<file path="src/rtl/fa_pkg.sv">
// Shared mode encodings and error-counter sizing for the approximate full-adder slice.
package fa_pkg;
    localparam logic [2:0] FA_MODE_EXACT       = 3'd0;
    localparam logic [2:0] FA_MODE_AMA_INV     = 3'd1;
    localparam logic [2:0] FA_MODE_CPY_A_CARRY = 3'd2;
    localparam logic [2:0] FA_MODE_CPY_AB      = 3'd3;

    localparam int unsigned FA_ERR_CNT_W = 16;
    localparam logic [FA_ERR_CNT_W-1:0] FA_ERR_CNT_MAX = 16'hFFFF;
endpackage

</file>
<file path="src/rtl/fa_cell.sv">
// Combinational core: approximate sum/carry selected by mode, plus exact reference result.
module fa_cell
    import fa_pkg::*;
(
    input  logic       a,
    input  logic       b,
    input  logic       c,
    input  logic [2:0] mode,
    output logic       sum,
    output logic       carry,
    output logic       es,
    output logic       ec
);
    assign es = a ^ b ^ c;
    assign ec = (a & b) | (a & c) | (b & c);

    // Reserved encodings fall through to the exact adder.
    always_comb begin
        sum   = es;
        carry = ec;
        case (mode)
            FA_MODE_AMA_INV: begin
                sum   = ~ec;
                carry = ec;
            end
            FA_MODE_CPY_A_CARRY: begin
                sum   = es;
                carry = a;
            end
            FA_MODE_CPY_AB: begin
                sum   = b;
                carry = a;
            end
            default: begin
                sum   = es;
                carry = ec;
            end
        endcase
    end
endmodule

</file>
<file path="src/rtl/fa.sv">
// Registered approximate full-adder slice. Define FA_ERR_MON_EN to build the
// approximate-vs-exact error flag and saturating mismatch counter.
module fa
    import fa_pkg::*;
(
    input  logic                    a,
    input  logic                    b,
    input  logic                    c,
    output logic                    sum,
    output logic                    carry,
    input  logic                    clk,
    input  logic                    rst,
    input  logic                    in_vld,
    input  logic [2:0]              mode,
    input  logic                    clr_cnt,
    output logic                    out_vld,
    output logic                    err,
    output logic [FA_ERR_CNT_W-1:0] err_cnt
);
    logic sum_d, carry_d, es, ec;
    logic sum_q, carry_q, out_vld_q;

    fa_cell u_cell (
        .a     (a),
        .b     (b),
        .c     (c),
        .mode  (mode),
        .sum   (sum_d),
        .carry (carry_d),
        .es    (es),
        .ec    (ec)
    );

    always_ff @(posedge clk or posedge rst) begin
        if (rst) begin
            sum_q     <= 1'b0;
            carry_q   <= 1'b0;
            out_vld_q <= 1'b0;
        end else begin
            out_vld_q <= in_vld;
            if (in_vld) begin
                sum_q   <= sum_d;
                carry_q <= carry_d;
            end
        end
    end

    assign sum     = sum_q;
    assign carry   = carry_q;
    assign out_vld = out_vld_q;

`ifdef FA_ERR_MON_EN
    logic                    err_d, err_q;
    logic [FA_ERR_CNT_W-1:0] cnt_d, cnt_q;

    assign err_d = (sum_d != es) | (carry_d != ec);

    // Clear wins over a same-edge increment; the count sticks at its maximum.
    always_comb begin
        cnt_d = cnt_q;
        if (clr_cnt)
            cnt_d = '0;
        else if (in_vld && err_d && (cnt_q != FA_ERR_CNT_MAX))
            cnt_d = cnt_q + 16'd1;
    end

    always_ff @(posedge clk or posedge rst) begin
        if (rst) begin
            err_q <= 1'b0;
            cnt_q <= '0;
        end else begin
            if (in_vld)
                err_q <= err_d;
            cnt_q <= cnt_d;
        end
    end

    assign err     = err_q;
    assign err_cnt = cnt_q;
`else
    logic unused_mon;
    assign unused_mon = ^{clr_cnt, es, ec};
    assign err        = 1'b0;
    assign err_cnt    = '0;
`endif
endmodule

</file>
<file path="config.mk">
export PLATFORM = asap7
export DESIGN_NAME = fa
export DESIGN_NICKNAME = d
export VERILOG_FILES = /design/src/rtl/fa_pkg.sv /design/src/rtl/fa_cell.sv /design/src/rtl/fa.sv
export SDC_FILE = /design/constraint.sdc
export NUM_CORES = 1
export LEC_CHECK = 0
export ABC_AREA = 0
export ABC_CLOCK_PERIOD_IN_PS = 224
export BUFFER_PORTS_ARGS = -buffer_cell BUFx4_ASAP7_75t_R
export CAP_MARGIN = 20
export CORE_AREA = 1 1 5.1 5.3
export CORNER = BC
export CTS_CLUSTER_DIAMETER = 30
export DETAILED_ROUTE_END_ITERATION = 6
export DIE_AREA = 0 0 6.1 6.3
export PLACE_DENSITY = 0.58
export SLEW_MARGIN = 20
export SYNTH_ARGS = -nofsm -noshare
export SYNTH_HDL_FRONTEND = slang
export SYNTH_SLANG_ARGS = --single-unit
</file>
<file path="constraint.sdc">
# times in ps, capacitances in fF
create_clock -name clk -period 224 [get_ports clk]
set_input_delay 44.8 -clock clk [delete_from_list [all_inputs] [get_ports clk]]
set_output_delay 44.8 -clock clk [all_outputs]
set_load 2 [all_outputs]
</file>
<file path="asap7_excerpts/config.mk">
# Some lines of asap7/config.mk
# A value set with ?= is a default, which the design's own settings replace.
export DONT_USE_CELLS          = *x1p*_ASAP7* *xp*_ASAP7*
export DONT_USE_CELLS          += SDF* ICG*
export MIN_ROUTING_LAYER       ?= M2
export MIN_CLK_ROUTING_LAYER   ?= M4
export MAX_ROUTING_LAYER       ?= M7
</file>
<file path="asap7_excerpts/tech.lef">
# Some lines of asap7/lef/asap7_tech_1x_201209.lef
LAYER M1
  TYPE ROUTING ;
  DIRECTION VERTICAL ;
  PITCH 0.036 ;
  WIDTH 0.018 ;
END M1
LAYER M2
  TYPE ROUTING ;
  DIRECTION HORIZONTAL ;
  WIDTH 0.018 ;
  PITCH 0.045 0.036 ;
END M2
LAYER M3
  TYPE ROUTING ;
  DIRECTION VERTICAL ;
  PITCH 0.036 ;
  WIDTH 0.018 ;
END M3
LAYER M4
  TYPE ROUTING ;
  DIRECTION HORIZONTAL ;
  PITCH 0.048 ;
  WIDTH 0.024 ;
END M4
LAYER M5
  TYPE ROUTING ;
  DIRECTION VERTICAL ;
  PITCH 0.048 ;
  WIDTH 0.024 ;
END M5
LAYER M6
  TYPE ROUTING ;
  DIRECTION HORIZONTAL ;
  PITCH 0.064 ;
  WIDTH 0.032 ;
END M6
LAYER M7
  TYPE ROUTING ;
  DIRECTION VERTICAL ;
  PITCH 0.064 ;
  WIDTH 0.032 ;
  TYPE ROUTING ;
  DIRECTION VERTICAL ;
END M7
# Some lines of asap7/lef/asap7sc7p5t_28_R_1x_220121a.lef
SITE asap7sc7p5t
  CLASS CORE ;
  SIZE 0.054 BY 0.270 ;
END asap7sc7p5t
</file>
<file path="asap7_excerpts/setRC.tcl">
# Some lines of asap7/setRC.tcl
# Resistance in kohm and capacitance in fF, per um of wire. Final timing uses extracted values instead.
set_layer_rc -layer M2 -resistance 4.62311E-02 -capacitance 1.84542E-01
set_layer_rc -layer M3 -resistance 3.63251E-02 -capacitance 1.53955E-01
set_layer_rc -layer M4 -resistance 2.03083E-02 -capacitance 1.89434E-01
set_layer_rc -layer M5 -resistance 1.93005E-02 -capacitance 1.71593E-01
set_layer_rc -layer M6 -resistance 1.18619E-02 -capacitance 1.76146E-01
set_layer_rc -layer M7 -resistance 1.25311E-02 -capacitance 1.47030E-01
set_wire_rc -signal -resistance 3.23151E-02 -capacitance 1.73323E-01
set_wire_rc -clock -resistance 5.13971E-02 -capacitance 1.44549E-01
</file>
<file path="asap7_excerpts/cells.lib">
/* An excerpt, not the whole library; the values are those that the flow read. It holds, for a
   selection of cell families, the type with the most instances after synthesis of the first run.
   Some cells of the worst setup path after layout of the first run are included. Delay tables are
   given for some arcs of that path, cut to the rows and columns near its slews and loads. Further
   tables are examples, with their first few index points only. Units and nominal conditions, the
   same in each file, are given once. Other cells, attributes and tables are omitted. */
/* asap7/lib/NLDM/asap7sc7p5t_AO_RVT_FF_nldm_211120.lib.gz */
library (asap7sc7p5t_AO_RVT_FF_nldm_211120) {
  delay_model : table_lookup;
  capacitive_load_unit (1,ff);
  leakage_power_unit : "1pW";
  time_unit : "1ps";
  voltage_unit : "1V";
  nom_temperature : 0;
  nom_voltage : 0.77;
  operating_conditions (PVT_0P77V_0C) {
    process : 1;
    temperature : 0;
    voltage : 0.77;
  }
  cell (AOI211x1_ASAP7_75t_R) {
    area : 0.17496;
    leakage_power () {
      value : 49.4074;
    }
    pin (Y) {
      direction : output;
      function : "(!A1 * !B * !C) + (!A2 * !B * !C)";
      max_capacitance : 46.08;
    }
    pin (A1) {
      direction : input;
      capacitance : 0.91577;
    }
    pin (A2) {
      direction : input;
      capacitance : 0.997;
    }
    pin (B) {
      direction : input;
      capacitance : 0.975073;
    }
    pin (C) {
      direction : input;
      capacitance : 1.05968;
    }
  }
}
/* asap7/lib/NLDM/asap7sc7p5t_INVBUF_RVT_FF_nldm_220122.lib.gz */
library (asap7sc7p5t_INVBUF_RVT_FF_nldm_211120) {
  lu_table_template (delay_template_7x7_x1) {
    variable_1 : input_net_transition;
    variable_2 : total_output_net_capacitance;
  }
  power_lut_template (power_template_7x7_x1) {
    variable_1 : input_transition_time;
    variable_2 : total_output_net_capacitance;
  }
  cell (BUFx2_ASAP7_75t_R) {
    area : 0.0729;
    leakage_power () {
      value : 86.9786;
    }
    pin (Y) {
      direction : output;
      function : "A";
      max_capacitance : 92.16;
      internal_power () {
        related_pin : "A";
        rise_power (power_template_7x7_x1) {
          index_1 ("5, 10, 20");
          index_2 ("1.44, 2.88, 5.76");
          values ( \
            "0.225307, 0.235589, 0.246502", \
            "0.218563, 0.227516, 0.237905", \
            "0.212837, 0.219092, 0.224657" \
          );
        }
      }
    }
    pin (A) {
      direction : input;
      capacitance : 0.577042;
    }
  }
  cell (BUFx4_ASAP7_75t_R) {
    area : 0.10206;
    pin (Y) {
      direction : output;
      function : "A";
      max_capacitance : 184.32;
      timing () {
        related_pin : "A";
        timing_sense : positive_unate;
        timing_type : combinational;
        cell_rise (delay_template_7x7_x1) {
          index_1 ("10, 20");
          index_2 ("2.88, 5.76, 11.52");
          values ( \
            "19.4929, 22.2241, 26.7628", \
            "22.6094, 25.2545, 29.7397" \
          );
        }
      }
    }
    pin (A) {
      direction : input;
      capacitance : 0.581966;
    }
  }
  cell (INVx1_ASAP7_75t_R) {
    area : 0.04374;
    leakage_power () {
      value : 32.6162;
    }
    pin (Y) {
      direction : output;
      function : "!A";
      max_capacitance : 46.08;
      timing () {
        related_pin : "A";
        timing_sense : negative_unate;
        timing_type : combinational;
        cell_rise (delay_template_7x7_x1) {
          index_1 ("20, 40");
          index_2 ("0.72, 1.44");
          values ( \
            "8.68634, 11.5546", \
            "11.5826, 15.3862" \
          );
        }
      }
    }
    pin (A) {
      direction : input;
      capacitance : 0.683716;
    }
  }
}
/* asap7/lib/NLDM/asap7sc7p5t_SEQ_RVT_FF_nldm_220123.lib */
library (asap7sc7p5t_SEQ_RVT_FF_nldm_220123) {
  lu_table_template (delay_template_7x7) {
    variable_1 : input_net_transition;
    variable_2 : total_output_net_capacitance;
  }
  power_lut_template (passive_power_template_7x1) {
    variable_1 : input_transition_time;
  }
  cell (DFFASRHQNx1_ASAP7_75t_R) {
    area : 0.37908;
    leakage_power () {
      value : 190.671;
    }
    pin (QN) {
      direction : output;
      function : "IQN";
      max_capacitance : 46.08;
      timing () {
        related_pin : "CLK";
        timing_sense : non_unate;
        timing_type : rising_edge;
        cell_fall (delay_template_7x7) {
          index_1 ("5, 10");
          index_2 ("1.44, 2.88");
          values ( \
            "40.4407, 46.7566", \
            "41.9779, 48.2945" \
          );
        }
      }
    }
    pin (CLK) {
      direction : input;
      capacitance : 0.503152;
      internal_power () {
        when : "(!D * !RESETN * !SETN * !QN)";
        rise_power (passive_power_template_7x1) {
          index_1 ("5, 10");
          values ( \
            "0.3345, 0.32966" \
          );
        }
      }
    }
    pin (D) {
      direction : input;
      capacitance : 0.623429;
    }
    pin (RESETN) {
      direction : input;
      capacitance : 0.802909;
    }
    pin (SETN) {
      direction : input;
      capacitance : 1.16446;
    }
    ff (IQN,IQNN) {
      clear : "!SETN";
      clocked_on : "CLK";
      next_state : "!D";
      preset : "!RESETN";
    }
  }
}
</file>
# Yosys cells after proc, flatten, opt, wreduce, memory -nomap -nowiden
# Cells that the tools add are included.
word_totals:
  reg_bits: 3
  inputBits: 10
  elab_cells: 17
  output_inout_bits: 20
op_classes:
  n_bitwise: 8
  reduce_logical: 1
  n_eq_ne: 3
  mux: 2
op_table:
  columns: ["operator", "n"]
  rows:
  - ["== test 3 x 2 -> 1 bit (second input constant)", 2]
  - ["bitwise AND 1 bit", 3]
  - ["== test 3 x 1 -> 1 bit (second input constant)", 1]
  - ["bitwise OR 1 bit", 2]
  - ["one-hot mux 1 bit (2 select lines)", 1]
  - ["OR reduction 2 bit", 1]
  - ["XOR 1 bit", 2]
  - ["two-way mux 1 bit", 1]
  - ["NOT 1 bit", 1]

# Depth between registers and ports, before layout
# Gate-level depths: netlist of the first run.
logic_depth:
  depth_word: 5
  mapped_depth: 5
  ltp_nobuf: 5

# By module
# From an unflattened synthesis of the first run, not the netlist that was laid out.
unflattened:
  hier_cells: 44
  area_unflattened_um2: 4.330
by_module_without_submodules:
  columns: ["module", "instances", "area_each_um2", "cells_per_inst", "seq_area_each_um2"]
  rows:
  - ["fa", 1, 3.135, 32, 1.137]
  - ["fa_cell", 1, 1.196, 12, 0.000]

# Worst setup path before layout of the first run
# OpenSTA, ideal clock, no wires.
synth_path:
  kind: "input-to-reg"
  start: "in b"
  end: "reg sum_q, in the netlist sum"
  arrival_time_ps: 132.2
  required_time_ps: 216.0
  setup_slack_ps: 83.8
  path_buffers: 0
  setup_ps: 8.0
  cell_stages: 5
  cell_sequence: "INVx1 > FAx1 > OR2x2 > AND5x1 > AOI211x1"
synth_between:
  elab_chain_cells: 5
  word_cells_on_any_way: 8
  classes_between: "1 x mux; 7 x bitwise"
synth_rtl:
  columns: ["item", "line", "rtl"]
  rows:
  - ["start, declared", "fa.sv:7", "input logic b,"]
  - ["bitwise AND 1 bit", "fa_cell.sv:15", "assign ec = (a & b) | (a & c) | (b & c);"]
  - ["bitwise OR 1 bit (2 in series)", "fa_cell.sv:15", null]
  - ["NOT 1 bit", "fa_cell.sv:23", "sum = ~ec;"]
  - ["one-hot mux 1 bit (2 select lines) (*)", "fa_cell.sv:21", "case (mode)"]
  - ["end signal, assigned", "fa.sv:42", "sum_q <= sum_d;"]
  - ["end, declared", "fa.sv:21", "logic sum_q, carry_q, out_vld_q;"]
# Every way passes the cells marked *; elsewhere a longest branch is shown, timed or not.
# A chain may end at the register's enable or synchronous reset.

# Final worst setup path of the first run
layout_path:
  start: "reg carry_q, in the netlist carry"
  end: "out carry"
layout_lines:
  columns: ["item", "line", "rtl"]
  rows:
  - ["start, declared", "fa.sv:21", null]
  - ["start signal, assigned", "fa.sv:43", "carry_q <= carry_d;"]
  - ["end, declared", "fa.sv:10", "output logic carry,"]
# No word-level cell between the ends.

# Cells and area after synthesis of the first run, for the excerpt's cell types
synth_cells_by_type:
  columns: ["lib_cell", "n", "total_area_um2"]
  rows:
  - ["BUFx2", 17, 1.239]
  - ["INVx1", 7, 0.306]
  - ["AOI211x1", 4, 0.700]
  - ["DFFASRHQNx1", 3, 1.137]
  - ["other types (8)", 9, 0.816]
  - ["total", 40, 4.199]

# Worst setup path after layout of the first run, arc by arc
# With extracted wires. A load is pins plus wire; the timer also models wire resistance, so a delay can differ from the table's value at that load.
layout_path_start:
  kind: "reg-to-output"
  launch_clk_at_ps: 25.2
layout_arcs:
  columns: ["lib_cell", "pins", "edges", "wire_delay_in_ps", "input_transition_ps", "load_cap_fF", "cell_delay_ps"]
  rows:
  - ["DFFASRHQNx1", "CLK -> QN", "rise -> fall", 0.0, 7.2, 2.03, 43.6]
  - ["INVx1", "A -> Y", "fall -> rise", 0.3, 22.9, 0.63, 8.7]
  - ["BUFx4", "A -> Y", "rise -> rise", 0.0, 10.0, 2.24, 18.8]
layout_capture:
  arrival_time_ps: 96.9
  required_time_ps: 179.2
  setup_slack_ps: 82.3

==> run_results.csv, run 1 <==
group,metric,value,unit
critical_path,critPathMaxFanout,2,
clock_network,cts-root-buf,"BUFx2",
placed_design,placedCellCount,82,
timing,hold_viol_final,0,
critical_path,required,179,ps
synthesis,yosysTopAreaCell,"BUFx2",
grt,grt_first_pass_wirelength,129,µm
synthesis,ys_top_cells_by_area,"BUFx2, DFFASRHQNx1, AOI211x1, INVx1, FAx1",
timing,finalSetupViolCount,0,
routing,route.detailed.drc,0,
grt,first_global_vias,351,
timing,whs,25.49,ps
clock_network,post-cts-setup-buffers,0,
timing,final_max_slew_viol_count,0,
routing,wl_m2,19,µm
critical_path,cp-end-kind,"output port",
routing,ant_nets,0,
timing,fin_crit_sh,0.6324,
synthesis,yosysSeqAreaShare,0.2708,
grt,groute.usage.overall,0.02946,
routing,drt_first_pass_iters,2,
run,maxCapViolations,0,
timing,fin_tns_setup,0,ps
synthesis,yosysTopAreaCellShare,0.2951,
final_layout,stdcell_count,86,
pwr,seq_power_share,0.268,
pwr,swShare,0.3254,
floorplanning,start_util,0.2560,
pwr,power_switching,26.39,µW
pwr,pwr-share-clk,0.420,
critical_path,crit_arrival,97,ps
clock_network,insertion_delay,25,ps
synthesis,synth_cells,40,
synthesis,synthesis.area,4.199,µm²
timing,max_freq,7059,MHz
floorplanning,rows,15,
final_layout,num_antenna_cells,0,
clock_network,cts_resized,0,
clock_network,htreeDepth,1,
critical_path,cp-start-kind,"register",
pwr,power.internal,54.72,µW
floorplanning,coreArea,16.40,µm²
clock_network,clk_pin_slew_worst_paths,7,ps
floorplanning,die_y,6.300,µm
synthesis,yosysUniqueCellTypes,12,
pwr,p_leak,2.252,nW
critical_path,crit_type,"register to output port",
synthesis,ys_warn_count,1,
routing,vias,298,
pwr,p_per_area,13440,mW/mm²
routing,vias_per_cell,3.465,
clock_network,cts_buffers,3,
routing,wl_m3,28,µm
timing,finalCriticalPeriod,141.7,ps
synthesis,avgSynthCellArea,0.1050,µm²
final_layout,syn_to_final_growth,43.75,%
pwr,finalPower,81.12,µW
clock_network,clockBufferDepth,2,
floorplanning,ios,30,
timing,rsz0062_at_grt,"false",
clock_network,clkSinkCount,3,
grt,grt-ovfl-total,0,
placed_design,place_hpwl,74,µm
floorplanning,die_area,38.43,µm²
worst_hold_path,hold_path.class,"primary input to async pin",
pwr,combPwrFrac,0.312,
floorplanning,die_x,6.100,µm
final_layout,num-nets-final,68,
pwr,vdd_ir_drop_max,1925,µV
routing,post_drt_wl_per_cell,0.9186,µm
timing,slew_headroom,0.8921,
timing,tightest_slew,34.54,ps
grt,grt_max_degree,5,
timing,finalClockSkew,0,ps
placed_design,portBuffers,11,
routing,finalWirelength,79,µm
final_layout,drive_above_1_share,0.3393,
final_layout,nFillCells,98,
placed_design,place_congestion,0.4573,
routing,wl_m4,14,µm
timing,worst_slack,82.33,ps
routing,drt_iter0_drc,4,
synthesis,ys_ff_latch,3,
clock_network,cts_hold_buffers,0,
outcome,status,"finished clean",
placed_design,dpl_worst_slack,62.56,ps
clock_network,cts_tree,"built",
[cell usage after synthesis (all sizes together)]
cell type,n
BUF,17
INV,9
AOI211,4
DFFASRHQN,3
AND4,1
AND5,1
FA,1
NAND2,1
OR2,1
TIEHI,1
TIELO,1
[critical path, stage by stage, from the launching register on]
cell         delay [ps]
DFFASRHQNx1          44
INVx1                 9
BUFx4                19
[cell families after synthesis]
kind of cell,after synthesis,share of synthesized area
adder cells (fa/ha/maj),1,0.04861
other,2,0.02083
buffers and inverters,26,0.3958
AND/OR/NAND/NOR,4,0.09722
flip-flops,3,0.2708
AO/OA/AOI/OAI,4,0.1667
[cell type report]
class	count	area, µm²	area share
tie cells	20	0.8748	0.1449
repair buffers	11	1.123	0.1860
clock buffers	4	0.2916	0.04831
flip-flops and latches	3	1.137	0.1884
well taps	30	0.8748	0.1449
inverters	9	0.4228	0.07005
multi-input cells	9	1.312	0.2174
[metal layers]
| metal | part of all wire | up-vias | global-route usage |
|---|---|---|---|
| M7 | 0 | - | 0 |
| M6 | 0 | 0 | 0 |
| M5 | 0.22 | 0 | 0.05441 |
| M4 | 0.18 | 18 | 0.01720 |
| M3 | 0.35 | 34 | 0.03987 |
| M2 | 0.24 | 132 | 0.04016 |
| M1 | - | 114 | - |
[through the flow]
stage | cell area [µm²] | util
5_1_grt | 6.036 | 0.3680
6_report | 6.036 | 0.3680
2_1_floorplan | 4.986 | -
3_3_place_gp | 5.745 | 0.3502
4_1_cts | 6.036 | 0.3680
3_5_place_dp | 5.745 | 0.3502
[power groups by stage]
stage / sequential [mW] / combinational [mW] / clock, mW
after detailed placement: 0.0220 / 0.0252 / 0
after CTS: 0.0218 / 0.0252 / 0.0347
after floorplan: 0.0218 / 0.0208 / 0
after global routing: 0.0219 / 0.0268 / 0.0360
after global placement: 0.0220 / 0.0251 / 0
final: 0.0218 / 0.0253 / 0.0340
[final timing paths]
check / from / depth (start not counted) / endpoint / slack (ps)
max: carry / 2 / carry / 82
min: rst / 2 / carry / 25
max reg2reg: sum / 1 / sum / 155
min reg2reg: sum / 1 / sum / 46
max in group asynchronous: rst / 2 / out_vld / 189
min in group clk: in_vld / 1 / out_vld / 26
[sequential cells by signal, summed over array words and instances (netlist names)]
name,count
carry,1
sum,1
out_vld,1
[cell usage in the layout, fill, tap and decap left out]
master       instances
AOI211x1             4
NAND2x1              1
BUFx2                4
INVx1                7
TIELOx1             17
BUFx4               11
INVx2                2
AND5x1               1
AND4x2               1
OR2x2                1
TIEHIx1              3
DFFASRHQNx1          3
FAx1                 1
Power figures use the tool's default switching activity.
==> run 2: changes to the inputs <==
--- a/config.mk
+++ b/config.mk
@@ -6,7 +6,7 @@
 export NUM_CORES = 1
 export LEC_CHECK = 0
 export ABC_AREA = 0
-export ABC_CLOCK_PERIOD_IN_PS = 224
+export ABC_CLOCK_PERIOD_IN_PS = 140
 export BUFFER_PORTS_ARGS = -buffer_cell BUFx4_ASAP7_75t_R
 export CAP_MARGIN = 20
 export CORE_AREA = 1 1 5.1 5.3
==> constraint.sdc (replaced) <==
# times in ps, capacitances in fF
create_clock -name clk -period 140 [get_ports clk]
set_input_delay 28 -clock clk [delete_from_list [all_inputs] [get_ports clk]]
set_output_delay 28 -clock clk [all_outputs]
set_load 2 [all_outputs]
==> run 2 against run 1 <==
Compared with the run above: first-iteration DRC count fell by 100%; utilization up 1.1 points; global-route usage shrank 0.25 points; sequential cell count is the same; via count grew 5.4%; final cell count up 2.3%; register-to-register slack worse by 84 ps; worst setup slack worse by 66 ps; die area unchanged; clock power is 58% higher; critical path type unchanged; largest cell class unchanged.
==> run_results.csv, run 2 (synthesis gave the netlist of run 1 again) <==
group,metric,value,unit
critical_path,cp_cell_sequence,"INVx1 > BUFx4",
floorplanning,die_x,6.100,µm
pwr,swShare,0.3187,
clock_network,clkSinkCount,3,
clock_network,cts_buffers,3,
final_layout,seqCellArea,1.137,µm²
timing,rsz0062_at_grt,"false",
pwr,vdd_ir_drop_max,4084,µV
routing,post_drt_wl_per_cell,0.8636,µm
timing,slew_headroom,0.8989,
clock_network,cts_resized,0,
floorplanning,start_util,0.2560,
critical_path,required,112,ps
pwr,p_leak,2.382,nW
timing,finalCriticalPeriod,124.1,ps
critical_path,cp-start-kind,"register",
final_layout,multi_input_area,1.312,µm²
grt,grt-ovfl-total,0,
routing,drt_first_pass_iters,1,
critical_path,crit_arrival,96,ps
timing,max_freq,8061,MHz
clock_network,htreeDepth,1,
final_layout,drive_above_1_share,0.3621,
clock_network,cts_hold_buffers,0,
timing,finalClockSkew,0,ps
critical_path,cp_slowest_cell,"DFFASRHQNx1",
routing,vias_per_cell,3.568,
grt,grt_first_pass_wirelength,126,µm
critical_path,reg2reg_to,"sum",
placed_design,portBuffers,11,
timing,fin_crit_sh,0.8861,
placed_design,dpl_worst_slack,-1.035,ps
pwr,seq_power_share,0.266,
timing,finalSetupViolCount,0,
pwr,pwr-share-clk,0.410,
grt,grt_max_degree,5,
final_layout,utilization,0.3787,
critical_path,crit_buf_inv,2,
critical_path,r2r_slack,71,ps
routing,vias,314,
worst_hold_path,hold_path.class,"primary input to async pin",
critical_path,cp-end-kind,"output port",
pwr,power_switching,41.73,µW
timing,hold_viol_final,0,
floorplanning,ios,30,
critical_path,critPathMaxFanout,2,
timing,fin_tns_setup,0,ps
timing,final_max_slew_viol_count,0,
floorplanning,rows,15,
placed_design,place_hpwl,70.40,µm
critical_path,crit_type,"register to output port",
routing,drt_iter0_drc,0,
pwr,power.internal,89.22,µW
timing,worst_slack,15.94,ps
routing,ant_nets,0,
pwr,combPwrFrac,0.324,
routing,route.detailed.drc,0,
floorplanning,die_y,6.300,µm
critical_path,crit_family,"flip-flops",
critical_path,reg2regPathDepth,1,
grt,groute.usage.overall,0.02696,
final_layout,final_common_cell,"TIELOx1",
clock_network,clockBufferDepth,2,
critical_path,critical_path.max_stage_delay,43,ps
final_layout,num-nets-final,70,
grt,first_global_vias,356,
timing,tightest_slew,32.35,ps
run,maxCapViolations,0,
final_layout,nFillCells,113,
clock_network,cts_tree,"built",
floorplanning,die_area,38.43,µm²
outcome,status,"finished clean",
placed_design,place_congestion,0.4573,
critical_path,regToRegStartpoint,"sum",
clock_network,cts-root-buf,"BUFx2",
routing,finalWirelength,76,µm
pwr,p_per_area,21080,mW/mm²
clock_network,clk_pin_slew_worst_paths,7,ps
floorplanning,coreArea,16.40,µm²
final_layout,num_antenna_cells,0,
final_layout,syn_to_final_growth,47.92,%
clock_network,post-cts-setup-buffers,0,
final_layout,layout_common_cells,"TIELOx1, BUFx4, INVx1",
clock_network,insertion_delay,25,ps
run 2: cell count changes in the layout (fill, tap and decap cells not counted), sizes merged:
cell,previous run,this run
BUF,15,17
run 2: area by class of cell:
type,count,area share
inverters,9,0.06808
repair buffers,13,0.2089
multi-input cells,9,0.2113
flip-flops and latches,3,0.1831
clock buffers,4,0.04695
well taps,30,0.1408
tie cells,20,0.1408
run 2: power by group through the flow:
stage                     registers (mW)  clock network, mW  logic [mW]
after floorplan                   0.0348                  0      0.0332
after global placement            0.0353                  0      0.0422
after detailed placement          0.0352                  0      0.0423
after CTS                         0.0349             0.0548      0.0424
after global routing              0.0352             0.0565      0.0450
final                             0.0348             0.0537      0.0424
run 2: stage by stage:
stage / instance area, µm² / power (mW) / instances / hold slack, ps
2_1_floorplan: 4.986 / 0.06805 / 58 / 18.03
3_3_place_gp: 5.919 / 0.07751 / 84 / 35.91
3_5_place_dp: 5.919 / 0.07746 / 84 / 36.10
4_1_cts: 6.211 / 0.1320 / 88 / 8.490
5_1_grt: 6.211 / 0.1366 / 88 / 8.156
6_report: 6.211 / 0.1310 / 88 / 8.817
run 2: layer usage:
metal  up-vias  wire length (µm)  GRT usage
M6           0                 0          0
M3          32                27    0.04068
M5           0                14    0.03264
M2         142                16    0.03296
M7           -                 0          0
M4          22                18    0.03211
M1         118                 -          -
run 2: how the worst max path moves through the flow:
| stage | from | endpoint | slack, ps | cells past startpoint |
|---|---|---|---|---|
| 4_1_cts | carry | carry | 15 | 2 |
| 3_3_place_gp | b | sum | -1 | 6 |
| 3_5_place_dp | b | sum | -1 | 6 |
| 2_1_floorplan | b | sum | 17 | 5 |
| 6_report | carry | carry | 16 | 2 |
| 5_1_grt | sum | sum | 11 | 2 |
==> run 3: changes to the inputs <==
--- a/config.mk
+++ b/config.mk
@@ -6,7 +6,7 @@
 export NUM_CORES = 1
 export LEC_CHECK = 0
 export ABC_AREA = 0
-export ABC_CLOCK_PERIOD_IN_PS = 140
+export ABC_CLOCK_PERIOD_IN_PS = 125
 export BUFFER_PORTS_ARGS = -buffer_cell BUFx4_ASAP7_75t_R
 export CAP_MARGIN = 20
 export CORE_AREA = 1 1 5.1 5.3
==> constraint.sdc (replaced) <==
# times in ps, capacitances in fF
create_clock -name clk -period 125 [get_ports clk]
set_input_delay 25 -clock clk [delete_from_list [all_inputs] [get_ports clk]]
set_output_delay 25 -clock clk [all_outputs]
set_load 2 [all_outputs]
==> run 3 against run 2 <==
Compared with the run above: die area unchanged; worst setup slack worse by 11 ps; clock-buffer cell count did not move; clock skew unchanged; combinational power up 26%; utilization increased by 1.1 points; critical endpoint unchanged; power rose by 18%.
==> run_results.csv, run 3 (synthesis gave the netlist of run 1 again) <==
group,metric,value,unit
pwr,vdd_ir_drop_max,4844,µV
timing,finalCriticalPeriod,120.5,ps
grt,grt_first_pass_wirelength,128,µm
placed_design,place_congestion,0.4573,
timing,fin_tns_setup,0,ps
timing,tightest_slew,32.41,ps
placed_design,dpl-instance-area,5.919,µm²
clock_network,clockBufferDepth,2,
routing,post_drt_wl_per_cell,0.8889,µm
clock_network,clkSinkCount,3,
pwr,power.internal,104.2,µW
timing,slew_headroom,0.8987,
grt,grt-ovfl-total,0,
timing,fin_crit_sh,0.9639,
grt,groute.usage.overall,0.02927,
critical_path,crit_buf_inv,2,
final_layout,final_common_cell,"TIELOx1",
floorplanning,die_y,6.300,µm
floorplanning,die_area,38.43,µm²
clock_network,insertion_delay,26,ps
timing,hold_viol_final,0,
routing,ant_nets,0,
routing,wl_m2,18,µm
routing,wl_m3,27,µm
clock_network,htreeDepth,1,
placed_design,portBuffers,11,
pwr,swShare,0.3238,
pwr,p_per_area,24130,mW/mm²
critical_path,r2r_slack,43,ps
routing,vias,317,
pwr,seq_power_share,0.250,
floorplanning,die_x,6.100,µm
critical_path,cp-end-kind,"output port",
routing,drt_iter0_drc,1,
timing,finalClockSkew,0,ps
pwr,p_leak,2.508,nW
final_layout,drive_above_1_share,0.3833,
clock_network,cts_tree,"built",
floorplanning,ios,30,
final_layout,layout_common_cells,"TIELOx1, BUFx4, INVx1",
routing,finalWirelength,80,µm
timing,max_freq,8299,MHz
routing,drt_first_pass_iters,3,
critical_path,cp-start-kind,"register",
timing,final_max_slew_viol_count,0,
critical_path,reg2reg_to,"carry",
clock_network,clk_pin_slew_worst_paths,8,ps
timing,rsz0062_at_grt,"false",
placed_design,place_hpwl,69.70,µm
critical_path,regToRegStartpoint,"carry",
final_layout,syn_to_final_growth,52.08,%
clock_network,cts_hold_buffers,0,
floorplanning,rows,15,
clock_network,cts-root-buf,"BUFx2",
final_layout,final_cell_area,6.386,µm²
routing,vias_per_cell,3.522,
critical_path,required,100,ps
critical_path,crit_type,"register to output port",
run,maxCapViolations,0,
timing,finalSetupViolCount,0,
routing,route.detailed.drc,0,
critical_path,critical_path.max_stage_delay,42,ps
clock_network,cts_resized,0,
grt,grt_max_degree,5,
pwr,power_switching,49.89,µW
critical_path,cp_cell_sequence,"INVx1 > BUFx4",
grt,first_global_vias,359,
pwr,pwr-share-clk,0.404,
critical_path,crit_arrival,95,ps
worst_hold_path,hold_path.class,"primary input to async pin",
floorplanning,coreArea,16.40,µm²
pwr,combPwrFrac,0.347,
clock_network,cts_buffers,3,
critical_path,critPathMaxFanout,2,
final_layout,nFillCells,103,
critical_path,reg2regPathDepth,2,
final_layout,num_antenna_cells,0,
outcome,status,"finished clean",
critical_path,cp_slowest_cell,"DFFASRHQNx1",
critical_path,crit_family,"flip-flops",
routing,wl_m4,18,µm
final_layout,num-nets-final,72,
floorplanning,start_util,0.2560,
==> run 3: changes by cell type in the layout (fill, tap and decap cells not counted), sizes merged <==
cell / before / now
BUF: 17 / 19
==> run 3: layout make-up <==
cell class | instances | area (µm²) | area share
Timing Repair Buffer | 15 | 1.473 | 0.2306
Multi-Input combinational cell | 9 | 1.312 | 0.2055
Sequential cell | 3 | 1.137 | 0.1781
Tap cell | 30 | 0.8748 | 0.1370
Tie cell | 20 | 0.8748 | 0.1370
Inverter | 9 | 0.4228 | 0.06621
Clock buffer | 4 | 0.2916 | 0.04566
==> run 3: power by group through the flow <==
stage | combinational, mW | sequential [mW] | clock [mW]
2_1_floorplan | 0.0372 | 0.0390 | 0
5_1_grt | 0.0565 | 0.0387 | 0.0659
4_1_cts | 0.0475 | 0.0390 | 0.0636
6_report | 0.0534 | 0.0385 | 0.0622
3_5_place_dp | 0.0474 | 0.0393 | 0
3_3_place_gp | 0.0473 | 0.0395 | 0
==> run 3: metal layers <==
layer / vias up / part of all wire / GRT usage
M2: 142 / 0.23 / 0.03502
M4: 18 / 0.23 / 0.03899
M3: 35 / 0.34 / 0.04068
M1: 122 / - / -
M6: 0 / 0 / 0
M5: 0 / 0.18 / 0.03700
M7: - / 0 / 0
==> run 3: timing repair <==
item,4_1_cts,5_1_grt
hold endpoints to repair,0,0
setup endpoints to repair,0,2
setup buffers,0,2
==> run 3: worst max-delay path by stage <==
| stage | startpoint | end | slack (ps) | cells after the start |
|---|---|---|---|---|
| 6_report | carry | carry | 5 | 2 |
| 5_1_grt | sum | sum | 0.5 | 2 |
| 4_1_cts | carry | carry | 1 | 2 |
| 3_5_place_dp | b | sum | -13 | 6 |
| 3_3_place_gp | b | sum | -13 | 6 |
| 2_1_floorplan | b | sum | 5 | 5 |
==> run 3: per-stage QoR <==
stage	worst slack (ps)	utilization	power [mW]	instances	hold slack, ps
floorplan	4.554	-	0.07621	58	15.03
CTS	1.468	0.3787	0.1501	88	4.134
global placement	-13.24	0.3609	0.08680	84	32.91
finish	4.510	0.3893	0.1541	90	4.753
detailed placement	-13.05	0.3609	0.08670	84	32.91
global route	0.4557	0.3893	0.1611	90	3.826
==> run 3: worst reg2reg max path, delay by kind of cell (launching register included) <==
kind	cells	stage delay [ps]
AO/OA/AOI/OAI	1	10
flip-flops	1	42
buffers and inverters	1	17
